--- config.mk ---
export PLATFORM = asap7
export DESIGN_NAME = comparator_sweep_driver
export DESIGN_NICKNAME = d
export VERILOG_FILES = /design/src/rtl/comparator_pkg.sv /design/src/rtl/sweep_index_gen.sv /design/src/rtl/comparator_sweep_driver.sv
export SDC_FILE = /design/constraint.sdc
export NUM_CORES = 1
export LEC_CHECK = 0
export ABC_AREA = 1
export ABC_CLOCK_PERIOD_IN_PS = 350
export BUFFER_PORTS_ARGS = -buffer_cell BUFx3_ASAP7_75t_R
export CORE_MARGIN = 2.5
export CORE_UTILIZATION = 40
export CORNER = TC
export CTS_CLUSTER_DIAMETER = 10
export DETAILED_ROUTE_END_ITERATION = 16
export PLACE_DENSITY = 0.72
export SLEW_MARGIN = 20
export SYNTH_ARGS = -nofsm -noshare
export SYNTH_HDL_FRONTEND = slang
export SYNTH_SLANG_ARGS = --single-unit
export TNS_END_PERCENT = 5
--- constraint.sdc ---
# times in ps, capacitances in fF
create_clock -name clk -period 350 [get_ports clk]
set_input_delay 70 -clock clk [delete_from_list [all_inputs] [get_ports clk]]
set_output_delay 70 -clock clk [all_outputs]
set_load 2 [all_outputs]
--- src/rtl/comparator_pkg.sv ---
// Shared definitions for the comparator sweep driver and anything that checks
// the 2-bit (or WIDTH-bit) equality comparator.
//   state_t    : sweep FSM states
//   MAX_WIDTH  : widest operand golden_eq accepts (callers zero-extend)
//   num_pairs  : number of (A,B) operand pairs for a given operand width
//   golden_eq  : reference result of the comparator (S=1 iff A==B)
package comparator_pkg;

  typedef enum logic [1:0] {
    IDLE   = 2'd0,
    DRIVE  = 2'd1,
    SAMPLE = 2'd2,
    DONE   = 2'd3
  } state_t;

  localparam int MAX_WIDTH = 16;

  // 4**width, written as a shift so it stays an integer constant function.
  function automatic int num_pairs(input int width);
    return 1 << (2 * width);
  endfunction

  function automatic logic golden_eq(input logic [MAX_WIDTH-1:0] a,
                                     input logic [MAX_WIDTH-1:0] b);
    return a == b;
  endfunction

endpackage

--- src/rtl/sweep_index_gen.sv ---
// Operand-pair index and settle counter for the sweep.
//   clear       : index and settle counter back to 0 (start of a sweep)
//   tick        : advance the settle counter (pair is being held)
//   step        : advance to the next pair and restart the settle counter
//   index       : {A,B} operand pair currently driven
//   settle_done : settle counter has reached SETTLE-1 (pair held long enough)
//   last        : index is the final pair (all ones)
// Priority is clear > step > tick; the FSM never asserts two at once.
module sweep_index_gen
  import comparator_pkg::*;
#(
  parameter int WIDTH  = 2,
  parameter int SETTLE = 1
) (
  input  logic               clk,
  input  logic               rst_n,
  input  logic               clear,
  input  logic               tick,
  input  logic               step,
  output logic [2*WIDTH-1:0] index,
  output logic               settle_done,
  output logic               last
);

  localparam int IW        = 2 * WIDTH;
  localparam int SW        = (SETTLE > 1) ? $clog2(SETTLE) : 1;
  localparam int NUM_PAIRS = num_pairs(WIDTH);

  logic [SW-1:0] settle;

  always_ff @(posedge clk or negedge rst_n) begin
    if (!rst_n) begin
      index  <= '0;
      settle <= '0;
    end else if (clear) begin
      index  <= '0;
      settle <= '0;
    end else if (step) begin
      index  <= index + IW'(1);
      settle <= '0;
    end else if (tick) begin
      settle <= settle + SW'(1);
    end
  end

  assign settle_done = (settle == SW'(SETTLE - 1));
  assign last        = (index == IW'(NUM_PAIRS - 1));

endmodule

--- src/rtl/comparator_sweep_driver.sv ---
// Self-checking stimulus driver for the equality comparator. On start it
// walks every (A,B) pair, holds each for SETTLE cycles, samples s_in on the
// following cycle and compares it with the golden equality result.
//   clk, rst_n        : clock (rising edge), async active-low reset
//   start             : begin a sweep; acted on only in IDLE or DONE
//   s_in              : comparator output under test
//   a_out, b_out      : operands driven to the comparator (registered)
//   busy              : sweep in progress (DRIVE or SAMPLE)
//   done              : sweep finished, held until next start or reset
//   pass              : done with zero mismatches
//   err_count         : number of mismatching pairs
//   err_valid         : at least one mismatch captured
//   first_err_a/b     : operands of the first mismatching pair
//   state_dbg         : current FSM state
// start is a level sampled on the clock: it is accepted on any edge where the
// FSM is in IDLE or DONE and ignored while busy; there is no ready/ack.
module comparator_sweep_driver
  import comparator_pkg::*;
#(
  parameter int WIDTH  = 2,
  parameter int SETTLE = 1
) (
  input  logic               clk,
  input  logic               rst_n,
  input  logic               start,
  input  logic               s_in,
  output logic [WIDTH-1:0]   a_out,
  output logic [WIDTH-1:0]   b_out,
  output logic               busy,
  output logic               done,
  output logic               pass,
  output logic [2*WIDTH:0]   err_count,
  output logic               err_valid,
  output logic [WIDTH-1:0]   first_err_a,
  output logic [WIDTH-1:0]   first_err_b,
  output logic [1:0]         state_dbg
);

  localparam int IW = 2 * WIDTH;
  localparam int EW = 2 * WIDTH + 1;

  state_t          state, state_nxt;
  logic            clear, tick, step;
  logic [IW-1:0]   index;
  logic            settle_done, last;
  logic            expected, mismatch;

  sweep_index_gen #(
    .WIDTH  (WIDTH),
    .SETTLE (SETTLE)
  ) u_index (
    .clk         (clk),
    .rst_n       (rst_n),
    .clear       (clear),
    .tick        (tick),
    .step        (step),
    .index       (index),
    .settle_done (settle_done),
    .last        (last)
  );

  always_ff @(posedge clk or negedge rst_n) begin
    if (!rst_n) state <= IDLE;
    else        state <= state_nxt;
  end

  always_comb begin
    state_nxt = state;
    clear     = 1'b0;
    tick      = 1'b0;
    step      = 1'b0;
    case (state)
      IDLE, DONE: begin
        if (start) begin
          clear     = 1'b1;
          state_nxt = DRIVE;
        end
      end
      DRIVE: begin
        if (settle_done) state_nxt = SAMPLE;
        else             tick      = 1'b1;
      end
      SAMPLE: begin
        if (last) begin
          state_nxt = DONE;
        end else begin
          step      = 1'b1;
          state_nxt = DRIVE;
        end
      end
      default: state_nxt = IDLE;
    endcase
  end

  assign a_out = index[IW-1:WIDTH];
  assign b_out = index[WIDTH-1:0];

  assign expected = golden_eq(MAX_WIDTH'(a_out), MAX_WIDTH'(b_out));
  // s_in is only meaningful in SAMPLE; everywhere else it is ignored.
  assign mismatch = (state == SAMPLE) && (s_in != expected);

  // Results are cleared on the same edge that accepts start, so a restart
  // from DONE never shows stale results once busy rises.
  always_ff @(posedge clk or negedge rst_n) begin
    if (!rst_n) begin
      err_count   <= '0;
      err_valid   <= 1'b0;
      first_err_a <= '0;
      first_err_b <= '0;
    end else if (clear) begin
      err_count   <= '0;
      err_valid   <= 1'b0;
      first_err_a <= '0;
      first_err_b <= '0;
    end else if (mismatch) begin
      // Width 2W+1 holds 4**W, so every pair failing cannot wrap.
      err_count <= err_count + EW'(1);
      if (!err_valid) begin
        err_valid   <= 1'b1;
        first_err_a <= a_out;
        first_err_b <= b_out;
      end
    end
  end

  assign busy      = (state == DRIVE) || (state == SAMPLE);
  assign done      = (state == DONE);
  assign pass      = done && (err_count == '0);
  assign state_dbg = state;

endmodule

---- After elaboration in Yosys (flattened, before gate mapping) ----
Index checks and enable logic that the tools add are counted.
cells by class
  add/sub/neg operators ................... 3
  equality and inequality tests ........... 9
  multiplexer cells ....................... 25
  reductions and logical operators ........ 11
operators by type and width
  operator             count
  $mux 2               9
  $mux 1               11
  $mux 5               2
  $mux 4               2
  $pmux 2 s3           1
  $add 5x1->5 const B  1
  $logic_not 5->1      1
  $add 4x1->4 const B  1
  $eq 2x2->1 const B   2
  $eq 4x4->1 const B   1
  $ne 2x2->1 const B   2
  $reduce_and 2->1     2
  $reduce_bool 2->1    2
  $reduce_bool 3->1    1
  $eq 2x1->1 const B   1
  $eq 2x2->1           1
  $logic_and 1x1->1    2
  $logic_not 2->1      1
  $ne 2x1->1 const B   1
  $reduce_or 2->1      1
  $add 1x1->1 const B  1
  $logic_or 1x1->1     1
  $ne 1x1->1           1
word-level totals
  register bits after elaboration ......... 17
  output and inout bits ................... 19

---- Longest topological paths before layout ----
Gate-level depths: netlist of the first run.
  depth in word-level cells ............... 5
  mapped depth ............................ 8
  depth with buffers taken out ............ 8

---- Hierarchy ----
From an unflattened synthesis of the first run, not the netlist that was laid out.
unflattened totals
  cells, all modules ...................... 121
  area, all modules ....................... 16.534 µm²
modules (own cells, without submodules)
  module                   times used  cells each  area an instance (µm²)  seq. area each (µm²)
  comparator_sweep_driver  1           88          11.883                  4.549
  sweep_index_gen          1           33          4.651                   1.895

---- Worst setup path after synthesis of the first run ----
Ideal clock, no wire load.
  path kind ............................... reg2reg
  start point ............................. register state[0], in the netlist state_dbg[0]
  end point ............................... register first_err_a[0]
  data arrival time ....................... 216.5 ps
  required time ........................... 323.1 ps
  slack ................................... 106.5 ps
  stages on the path, launching flop included .. 9
  path buffers ............................ 0
  period minus slack after synthesis ...... 243.5 ps
  cell sequence ........................... DFFASRHQNx1 > INVx5 > NOR2x2 > INVx4 > NAND2x2 > NOR2x2 > INVx5 > OAI21x1 > OAI21x1
on the way
  longest elaborated chain between the ends .. 5
  elaborated cells on any way between the ends .. 10
ends and longest elaborated chain
  what                                                              line                            RTL
  start: declaration                                                comparator_sweep_driver.sv:42   state_t state, state_nxt;
  start signal: assignment                                          comparator_sweep_driver.sv:64   else state <= state_nxt;
  $eq 2x2->1 / $logic_not 2->1 (equally long branches)              comparator_sweep_driver.sv:72   case (state)
  $reduce_or 2->1                                                   comparator_sweep_driver.sv:72
  $mux 1                                                            comparator_sweep_driver.sv:72
  $ne 2x1->1 (no line) / $reduce_bool 2->1 (equally long branches)  n/a
  $reduce_and 2->1 (no line)                                        n/a
  end signal: assignment                                            comparator_sweep_driver.sv:120  first_err_a <= a_out;
  end: declaration                                                  comparator_sweep_driver.sv:34   output logic [WIDTH-1:0] first_err_a,
Parallel ways exist; a longest one is shown, timed or not.
A chain may end at the register's enable or synchronous reset.

---- Worst setup path after layout of the first run ----
  start point ............................. register state[1], in the netlist state_dbg[1]
  end point ............................... output port pass
on the way
  longest elaborated chain between the ends .. 2
ends and longest elaborated chain
  what               line                            RTL
  $eq 2x2->1         comparator_sweep_driver.sv:127  assign done = (state == DONE);
  $logic_and 1x1->1  comparator_sweep_driver.sv:128  assign pass = done && (err_count == '0);
  end: declaration   comparator_sweep_driver.sv:31   output logic pass,
Every way passes these cells.

==> results.md, run 1 <==
- Gpl congestion: 0.481
- Fin. max-slew vios: 0
- Core ar.: roughly 37 um2
- CP max FO: 5
- Synthesized cell area: 15.4 um2
- M3 wirelength from detailed routing: between 150 and 200 um
- Leading area contributor after synthesis: DFFASRHQNx1
- Worst vdd ir: 3.66 mV
- H-tree Lvls: 1
- TritonCTS clock tree: done
- DIE WIDTH: 11.2 um
- Setup ws final: 50.5 ps
- Final wirelength: 294 um
- #FFs+latches synth: 17
- IO buf count: 22
- Dpl hpwl: 254 um
- Row Count: 22
- First-pass GRT wire length: 478 um
- Top-count cell post-synth: INVx1
- Routed via count: 994
- Post-cts gate resize count: 0
- Mapped Cells: 106
- Util after Layout: 0.526
- DR WL/cell: 1.56 um
- DRC: 0
- RSZ-0062 raised after global routing: no
- Synth top area share: 0.420
- Endpoints failing setup: 0
- Rel. slew slack: 0.645
- Syn avg cell area: about 0.14 um2
- Critical path endpoint category: output pin
- CTS Hold Buffers Added: 0
- Io pins: 23
- FFs w/ async S/R, synth: 1.00
- Wl on M2: slightly below 100 um
- GRT Util Overall: 0.0300
- Syn-to-layout area delta: 25.4%
- Tcrit/Tclk final: 0.856
- Global route overflow: 0
- Number of global-route vias before repair: 997
- Root buffer cell: BUFx2
- Die Height: 11.2 um
- Drt pass-1 iters: 2
- Total of warnings raised by yosys: 1
- Clk buf depth: 2
- Final hold slack: 20.7 ps
- # nets final: 150
- M4 wire length: 27 um
- Clk Latency, worst-skew pair: 44 ps
- Critical Path RT: 280 ps
- Type of the worst setup path: reg2out
- Tmin final: about 300 ps
- Status: finished clean
- Setup tns final: 0 ps
- Startpoint types: flip-flop
- Max-cap viol count: 0
- Worst Path Arrival: 230 ps
- Hold Crit Class: in2async
- Leak Pwr: 13.7 nW
- Pwr/cell area: 16,600 nW/um2
- FMAX: 3340 MHz
- Worst-margin pin slew: 114 ps
- Seq/Total Area, Yosys: 0.420
- Antenna diode count: 0
- Top post-synthesis cells by count: INVx1, DFFASRHQNx1, OAI21x1, NOR2x1, NAND2x1
- CTS buffer count: 3
- Clock transition at path regs: around 29 ps
- Die area: approximately 130 um2
- Final hold violations: 0
- Vias per cell: approximately 5.3
- Ys flop type: DFFASRHQNx1
- Largest cells by area after synthesis: DFFASRHQNx1, OAI21x1, NAND3x1, INVx1, XOR2x2
- Pin count of the biggest net entering global routing: 18
- Post-CTS Setup Repair Bufs: 0
- DP Worst Slack: 93.2 ps
- Share of post-route cells with drive strength above 1: 0.317
- Initial Utilization: 0.420
- Library cells used by synthesis: 26
- Detail Route Antenna Nets: 0
- Clk_skew: 3.16 ps
- Clock Sinks: 17
- Starting DRT DRC Count: 18
==> worst paths after layout <==
check | cells after the start | slack, ps | start | to
min in group clk | 1 | 56 | first_err_a[1] | first_err_a[1]
max in group asynchronous | 1 | 311 | rst_n | u_index.settle
setup / recovery | 3 | 50 | state_dbg[1] | pass
hold / removal | 1 | 21 | rst_n | first_err_a[1]
setup reg to reg | 5 | 93 | u_index.index[0] | err_count[1]
hold reg to reg | 1 | 56 | first_err_a[1] | first_err_a[1]
==> logic make-up (layout without fill, tap and decap cells) <==
logic type	count (synthesis)	in the layout	synth area share
other cells	1	17	0.00285
xor+xnor	7	7	0.0731
compound gates	22	22	0.165
flops	17	17	0.420
simple gates	33	33	0.240
buf+inv	26	49	0.0988
==> cell usage in the layout (no fill, tap or decap), types with 2 or more instances in the layout <==
cell type,instances
INVx5,2
BUFx3,22
INVx4,2
TIEHIx1,17
NAND3x1,6
XNOR2x2,2
DFFASRHQNx1,17
NAND2x2,2
NOR2x1,8
OA21x2,2
BUFx2,4
XOR2x2,5
NAND2x1,7
AND2x2,2
NOR2x2,2
AND3x1,3
OAI21x1,12
INVx1,19
AOI21x1,3
AO21x1,3
==> metrics by stage <==
step	cells	power [W]	area [um2]
after detailed placement	185	0.000296	19.0
after floorplan	122	0.000251	16.1
after global placement	185	0.000294	19.0
final	189	0.000320	19.2
after global routing	189	0.000335	19.2
after CTS	189	0.000324	19.2
==> critical path: stages (launching register included) <==
cell         delay, ps
DFFASRHQNx1         92
NOR2x1              28
AND5x1              44
BUFx3               21
==> power breakdown <==
| group | switching (W) | internal, W | total, W |
|---|---|---|---|
| Sequential | 0.0000278 | 0.0000691 | 0.0000969 |
| Combinational | 0.000113 | 0.0000813 | 0.000194 |
| Clock | 0.0000175 | 0.0000117 | 0.0000291 |
| Total | 0.000158 | 0.000162 | 0.000320 |
==> final cells by class <==
type / count / area (um2)
tap: 44 / 1.28
multi-input combinational: 62 / 7.35
inverter: 23 / 1.21
timing repair buffer: 22 / 1.92
sequential: 17 / 6.44
fill: 193 / 17.3
clock buffer: 4 / 0.292
tie: 17 / 0.744
==> state kept, by name, summed over array words and instances, names as in the netlist <==
register / count
state_dbg: 2
err_valid: 1
first_err_a: 2
u_index.settle: 1
err_count: 5
u_index.index: 4
first_err_b: 2
==> routing by layer <==
metal / up-vias / share of wire / track usage
M1: 391 / - / -
M2: 536 / 0.34 / 0.0543
M4: 20 / 0.092 / 0.0149
M7: - / 0 / 0
M3: 47 / 0.51 / 0.0653
M5: 0 / 0.051 / 0.0106
M6: 0 / 0 / 0
No activity file was read; power rests on OpenSTA's default activity.
==> run 2, diff against run 1 <==
Settings changed: ABC_CLOCK_PERIOD_IN_PS 350 to 280, PLACE_DENSITY 0.72 to 0.68.
Clock period 350 ps to 280 ps, I/O delays scaled along.
==> run 2 against run 1 <==
Largest power group unchanged. Core utilization increased by 1.9 points. Wire length up 4.8%. Die area unchanged. Clock skew increased by 0.28 ps. Largest cell class unchanged. Combinational power rose by 44%. Critical path type unchanged. Global-route usage up 0.22 points.
==> results.md, run 2 (synthesis results as in run 1) <==
- DIE WIDTH: 11.2 um (unchanged)
- Clock transition at path regs: 30 ps (about the same)
- Clk buf depth: 2 (unchanged)
- DRC: 0 (unchanged)
- GRT Util Overall: 0.0323 (+0.00224)
- DR WL/cell: 1.58 um (+1.5%)
- Die Height: 11.2 um (unchanged)
- Max reg flops: 5 (unchanged)
- Routed via count: 1,057 (+6.3%)
- Antenna diode count: 0 (unchanged)
- Inst Count DP: 186 (+0.54%)
- Pin count of the biggest net entering global routing: 18 (unchanged)
- Final wirelength: 308 um (+4.8%)
- Clk_skew: 3.44 ps (+0.280 ps)
- # nets final: 156 (+4.0%)
- Share of post-route cells with drive strength above 1: 0.351 (+0.0338)
- Most flop-heavy register: err_count
- First-pass GRT wire length: 509 um (+6.5%)
- Setup tns final: 0 ps (unchanged)
- Worst-margin pin slew: 64.8 ps (-48.7 ps)
- RSZ-0062 raised after global routing: no
- DP Worst Slack: 28.7 ps (-64.6 ps)
- Commonest non-fill, non-tap cell in the layout: BUFx3
- Type of the worst setup path: reg2out
- Core ar.: 36.6 um2 (unchanged)
- Tmin final: 270 ps
- Rel. slew slack: 0.797 (+0.152)
- Post-route insts no fill: 195 (+3.2%)
- Max-cap viol count: 0 (unchanged)
- Dpl hpwl: 253 um (-0.59%)
- Worst reg2reg setup slack: 41 ps (-53 ps)
- Worst vdd ir: 5.48 mV (+50%)
- Final hold slack: 4.70 ps (-16.0 ps)
- Critical Path RT: 224 ps (-56 ps)
- H-tree Lvls: 1 (unchanged)
- Clock Sinks: 17 (unchanged)
- Critical path endpoint category: output pin
- Tcrit/Tclk final: 0.963
- Root buffer cell: BUFx2
- Io pins: 23 (unchanged)
- Top flop regs: err_count x5, u_index.index x4
- Hold Crit Class: in2async
- Starting DRT DRC Count: 28 (+10)
- Gpl congestion: 0.473 (-1.6%)
- Clk Latency, worst-skew pair: 45 ps (about the same)
- Global route overflow: 0 (unchanged)
- FMAX: 3710 MHz
- Startpoint types: flip-flop
- Status: finished clean
- Detail Route Antenna Nets: 0 (unchanged)
- TritonCTS clock tree: done
- CTS buffer count: 3 (unchanged)
- Row Count: 22 (unchanged)
- Worst R2R End: first_err_b[1]
- Fin. max-slew vios: 0 (unchanged)
- CTS Hold Buffers Added: 0 (unchanged)
- Syn-to-layout area delta: 29.9%
- R2R Path Start: state_dbg[0]
- Setup ws final: 10.2 ps (-40.3 ps)
- Vias per cell: 5.42 (+3.1%)
- Number of global-route vias before repair: 1,011 (+1.4%)
- Drt pass-1 iters: 2 (unchanged)
- Total power: 0.000428 W (+34%)
- Die area: 125 um2 (unchanged)
- Endpoints failing setup: 0 (unchanged)
- Pwr/cell area: 21,500 nW/um2 (+29%)
- Reg2Reg Depth: 9 (+4)
- IO buf count: 22 (unchanged)
- Initial Utilization: 0.420 (unchanged)
- Final hold violations: 0 (unchanged)
- Worst Path Arrival: 214 ps (-16 ps)
- Leak Pwr: 14.8 nW (+7.6%)
- Most frequent cells in the layout: BUFx3, INVx1, DFFASRHQNx1, TIEHIx1, OAI21x1
- CP max FO: 4 (-1)
-- run 2: per-stage QoR --
stage          instance area [um2]   util
2_1_floorplan                 16.1      -
3_3_place_gp                  19.0  0.521
3_5_place_dp                  19.0  0.521
4_1_cts                       19.6  0.537
5_1_grt                       19.9  0.545
6_report                      19.9  0.545
-- run 2: what timing repair did --
action,CTS,global route
setup buffers,2,3
gates resized for setup,0,1
endpoints found under the setup margin,2,1
pin swaps,0,0
-- run 2: area by class of cell --
type	instances	area, um2
tie cells	17	0.744
flip-flops and latches	17	6.44
multi-input cells	62	7.41
clock buffers	4	0.292
repair buffers	28	2.57
well taps	44	1.28
fillers	200	16.6
inverters	23	1.21
-- run 2: how the worst max path moves through the flow --
| stage | start | endpoint | cells after the start |
|---|---|---|---|
| 3_5_place_dp | state_dbg[1] | first_err_b[1] | 7 |
| 6_report | err_count[1] | pass | 3 |
| 4_1_cts | err_count[0] | pass | 3 |
| 5_1_grt | err_count[1] | pass | 3 |
| 3_3_place_gp | state_dbg[1] | first_err_a[1] | 7 |
| 2_1_floorplan | state_dbg[0] | first_err_a[0] | 8 |
-- run 2: critical path, stage by stage (launching register included) --
cell and delay (ps):
DFFASRHQNx1 77, AND2x2 31, AND5x1 39, BUFx3 21
-- run 2: report_power, final --
group | internal (W) | total [W] | switching [W]
registers | 0.0000862 | 0.000112 | 0.0000257
logic | 0.000121 | 0.000279 | 0.000158
clock network | 0.0000146 | 0.0000370 | 0.0000224
-- run 2: routing by layer --
| layer | global-route usage | vias to the layer above | wire length, um | share of wire |
|---|---|---|---|---|
| M2 | 0.0592 | 571 | 94 | 0.31 |
| M7 | 0 | - | 0 | 0 |
| M1 | - | 403 | - | - |
| M6 | 0 | 0 | 0 | 0 |
| M4 | 0.0187 | 19 | 36 | 0.12 |
| M5 | 0.0119 | 0 | 12 | 0.039 |
| M3 | 0.0670 | 64 | 164 | 0.53 |
==> run 3, diff against run 2 <==
==> constraint.sdc (replaced) <==
# times in ps, capacitances in fF
create_clock -name clk -period 280 [get_ports clk]
set_input_delay 42 -clock clk [delete_from_list [all_inputs] [get_ports clk]]
set_output_delay 42 -clock clk [all_outputs]
set_load 2 [all_outputs]
==> run 3 against run 2 <==
Clock skew about the same. Sequential cell count unchanged. Combinational power decreased by 7%. Count of clock-buffer cells in the layout unchanged. Largest cell class unchanged. Design area decreased by 1.4%. Highest routed layer unchanged. Core utilization decreased by 0.76 points. Maximum frequency increased by 0.50%. Wire length decreased by 1.3%. Via count decreased by 2.9%. Sequential power increased by 4%.
==> results.md, run 3 (synthesis results as in run 1) <==
- Global route overflow: 0 (unchanged)
- Worst Path Arrival: 226 ps (+13 ps)
- Startpoint types: flip-flop
- Share of power burned in registers: 0.282 (+0.020)
- TritonCTS clock tree: done
- Routed via count: 1,026 (-2.9%)
- Commonest non-fill, non-tap cell in the layout: BUFx3
- Clock transition at path regs: 30 ps (about the same)
- Combinational share of power: 0.628 (-0.024)
- Tmin final: 268 ps (-1.34 ps)
- GRT Util Overall: 0.0320 (-0.000280)
- Hold Crit Class: in2async
- Leak Pwr: 14.3 nW (-3.4%)
- Worst vdd ir: 5.16 mV (-5.8%)
- IO buf count: 22 (unchanged)
- # nets final: 155 (-0.64%)
- Clk Latency, worst-skew pair: 45 ps (about the same)
- DIE WIDTH: 11.2 um (unchanged)
- DR WL/cell: 1.57 um (-0.79%)
- Rel. slew slack: 0.797 (about the same)
- Final hold violations: 0 (unchanged)
- Pwr/cell area: 21,100 nW/um2 (-1.9%)
- Drt pass-1 iters: 2 (unchanged)
- Endpoints failing setup: 0 (unchanged)
- Vias per cell: 5.29 (-2.4%)
- Total power: 0.000414 W (-3.2%)
- Share of post-route cells with drive strength above 1: 0.340 (-0.0110)
- Clk buf depth: 2 (unchanged)
- CP max FO: 4 (unchanged)
- DP Worst Slack: 28.7 ps (unchanged)
- Detail Route Antenna Nets: 0 (unchanged)
- Clk_skew: 3.45 ps (+0.0146 ps)
- H-tree Lvls: 1 (unchanged)
- Type of the worst setup path: reg2out
- Worst-margin pin slew: 64.9 ps (+0.0766 ps)
- Clock power frac: 0.090 (+0.003)
- RSZ-0062 raised after global routing: no
- FMAX: 3730 MHz (+0.50%)
- Number of global-route vias before repair: 999 (-1.2%)
- Row Count: 22 (unchanged)
- Starting DRT DRC Count: 27 (-3.6%)
- Final hold slack: 6.52 ps (+1.82 ps)
- Area used by multi-input combinational logic: 7.35 um2 (-0.79%)
- Switching share of power: 0.486 (+0.00550)
- Most flop-heavy register: err_count
- Die Height: 11.2 um (unchanged)
- Dpl hpwl: 253 um (unchanged)
- Setup tns final: 0 ps (unchanged)
- Register Area: 6.44 um2 (unchanged)
- Most frequent cells in the layout: BUFx3, INVx1, DFFASRHQNx1, TIEHIx1, OAI21x1
- Top flop regs: err_count x5, u_index.index x4
- Max reg flops: 5 (unchanged)
- Fin. max-slew vios: 0 (unchanged)
- Antenna diode count: 0 (unchanged)
- Setup ws final: 11.6 ps (+1.34 ps)
- Internal power: 0.000213 W (-4.3%)
- FILL cells: 202 (+1.0%)
- Die area: 125 um2 (unchanged)
- Core ar.: 36.6 um2 (unchanged)
- Io pins: 23 (unchanged)
- Syn-to-layout area delta: 28.1%
- Max-cap viol count: 0 (unchanged)
- Final instance area: 19.7 um2 (-1.4%)
- Post-cts gate resize count: 0 (unchanged)
- Final wirelength: 304 um (-1.3%)
- Critical path endpoint category: output pin
- Clock Sinks: 17 (unchanged)
- Status: finished clean
- Net Sw Power: 0.000201 W (-2.1%)
- Root buffer cell: BUFx2
- Gpl congestion: 0.473 (unchanged)
- Pin count of the biggest net entering global routing: 18 (unchanged)
- Tcrit/Tclk final: 0.959 (-0.00478)
- Instance area at placement: 19.0 um2 (unchanged)
- DRC: 0 (unchanged)
- Initial Utilization: 0.420 (unchanged)
- CTS buffer count: 3 (unchanged)
- First-pass GRT wire length: 503 um (-1.2%)
- Critical Path RT: 238 ps (+14 ps)
run 3: cell types whose count changed in the layout (fill, tap and decap cells not counted):
| cell | previous run | this run |
|---|---|---|
| BUFx6f | 2 | 0 |
| BUFx2 | 4 | 5 |
| NOR2x1 | 7 | 8 |
| NOR2x2 | 3 | 2 |
run 3: power groups by stage:
stage | Sequential (W) | Clock, W | Combinational [W]
floorplan | 0.000113 | 0 | 0.000201
global placement | 0.000122 | 0 | 0.000248
detailed placement | 0.000124 | 0 | 0.000250
CTS | 0.000121 | 0.0000379 | 0.000252
global route | 0.000119 | 0.0000400 | 0.000276
finish | 0.000117 | 0.0000371 | 0.000260
run 3: final cells by class:
type / count / share of cell area
Multi-Input combinational cell: 62 / 0.374
Sequential cell: 17 / 0.328
Timing Repair Buffer: 27 / 0.119
Tap cell: 44 / 0.0652
Inverter: 23 / 0.0615
Tie cell: 17 / 0.0378
Clock buffer: 4 / 0.0148
run 3: final timing paths:
| path | from | endpoint | slack (ps) | cells after the start |
|---|---|---|---|---|
| hold reg to reg | first_err_a[1] | first_err_a[1] | 55 | 1 |
| hold / removal | rst_n | state_dbg[1] | 7 | 2 |
| setup reg to reg | state_dbg[0] | first_err_b[1] | 32 | 8 |
| setup / recovery | state_dbg[0] | pass | 12 | 3 |
| min in group clk | start | state_dbg[1] | 31 | 3 |
| max in group asynchronous | rst_n | u_index.index[2] | 251 | 2 |
run 3: repair_timing:
item                                    4_1_cts  5_1_grt
hold buffers                                  1        0
endpoints found under the setup margin        0        1
setup buffers                                 0        3
hold endpoints to repair                     17        0
run 3: metrics by stage:
stage | util | std cells
floorplan | - | 122
global placement | 0.521 | 186
detailed placement | 0.521 | 186
CTS | 0.531 | 191
global route | 0.538 | 194
finish | 0.538 | 194
run 3: worst max-delay path, cell delays in order, from the launching register on:
cell         delay [ps]
DFFASRHQNx1          88
NOR2x1               28
AND5x1               44
BUFx3                21
run 3: layer usage:
metal | GRT usage | vias up | routed length, um
M1 | - | 401 | -
M2 | 0.0586 | 554 | 98
M3 | 0.0663 | 52 | 161
M4 | 0.0187 | 19 | 31
M5 | 0.0119 | 0 | 13
M6 | 0 | 0 | 0
M7 | 0 | - | 0
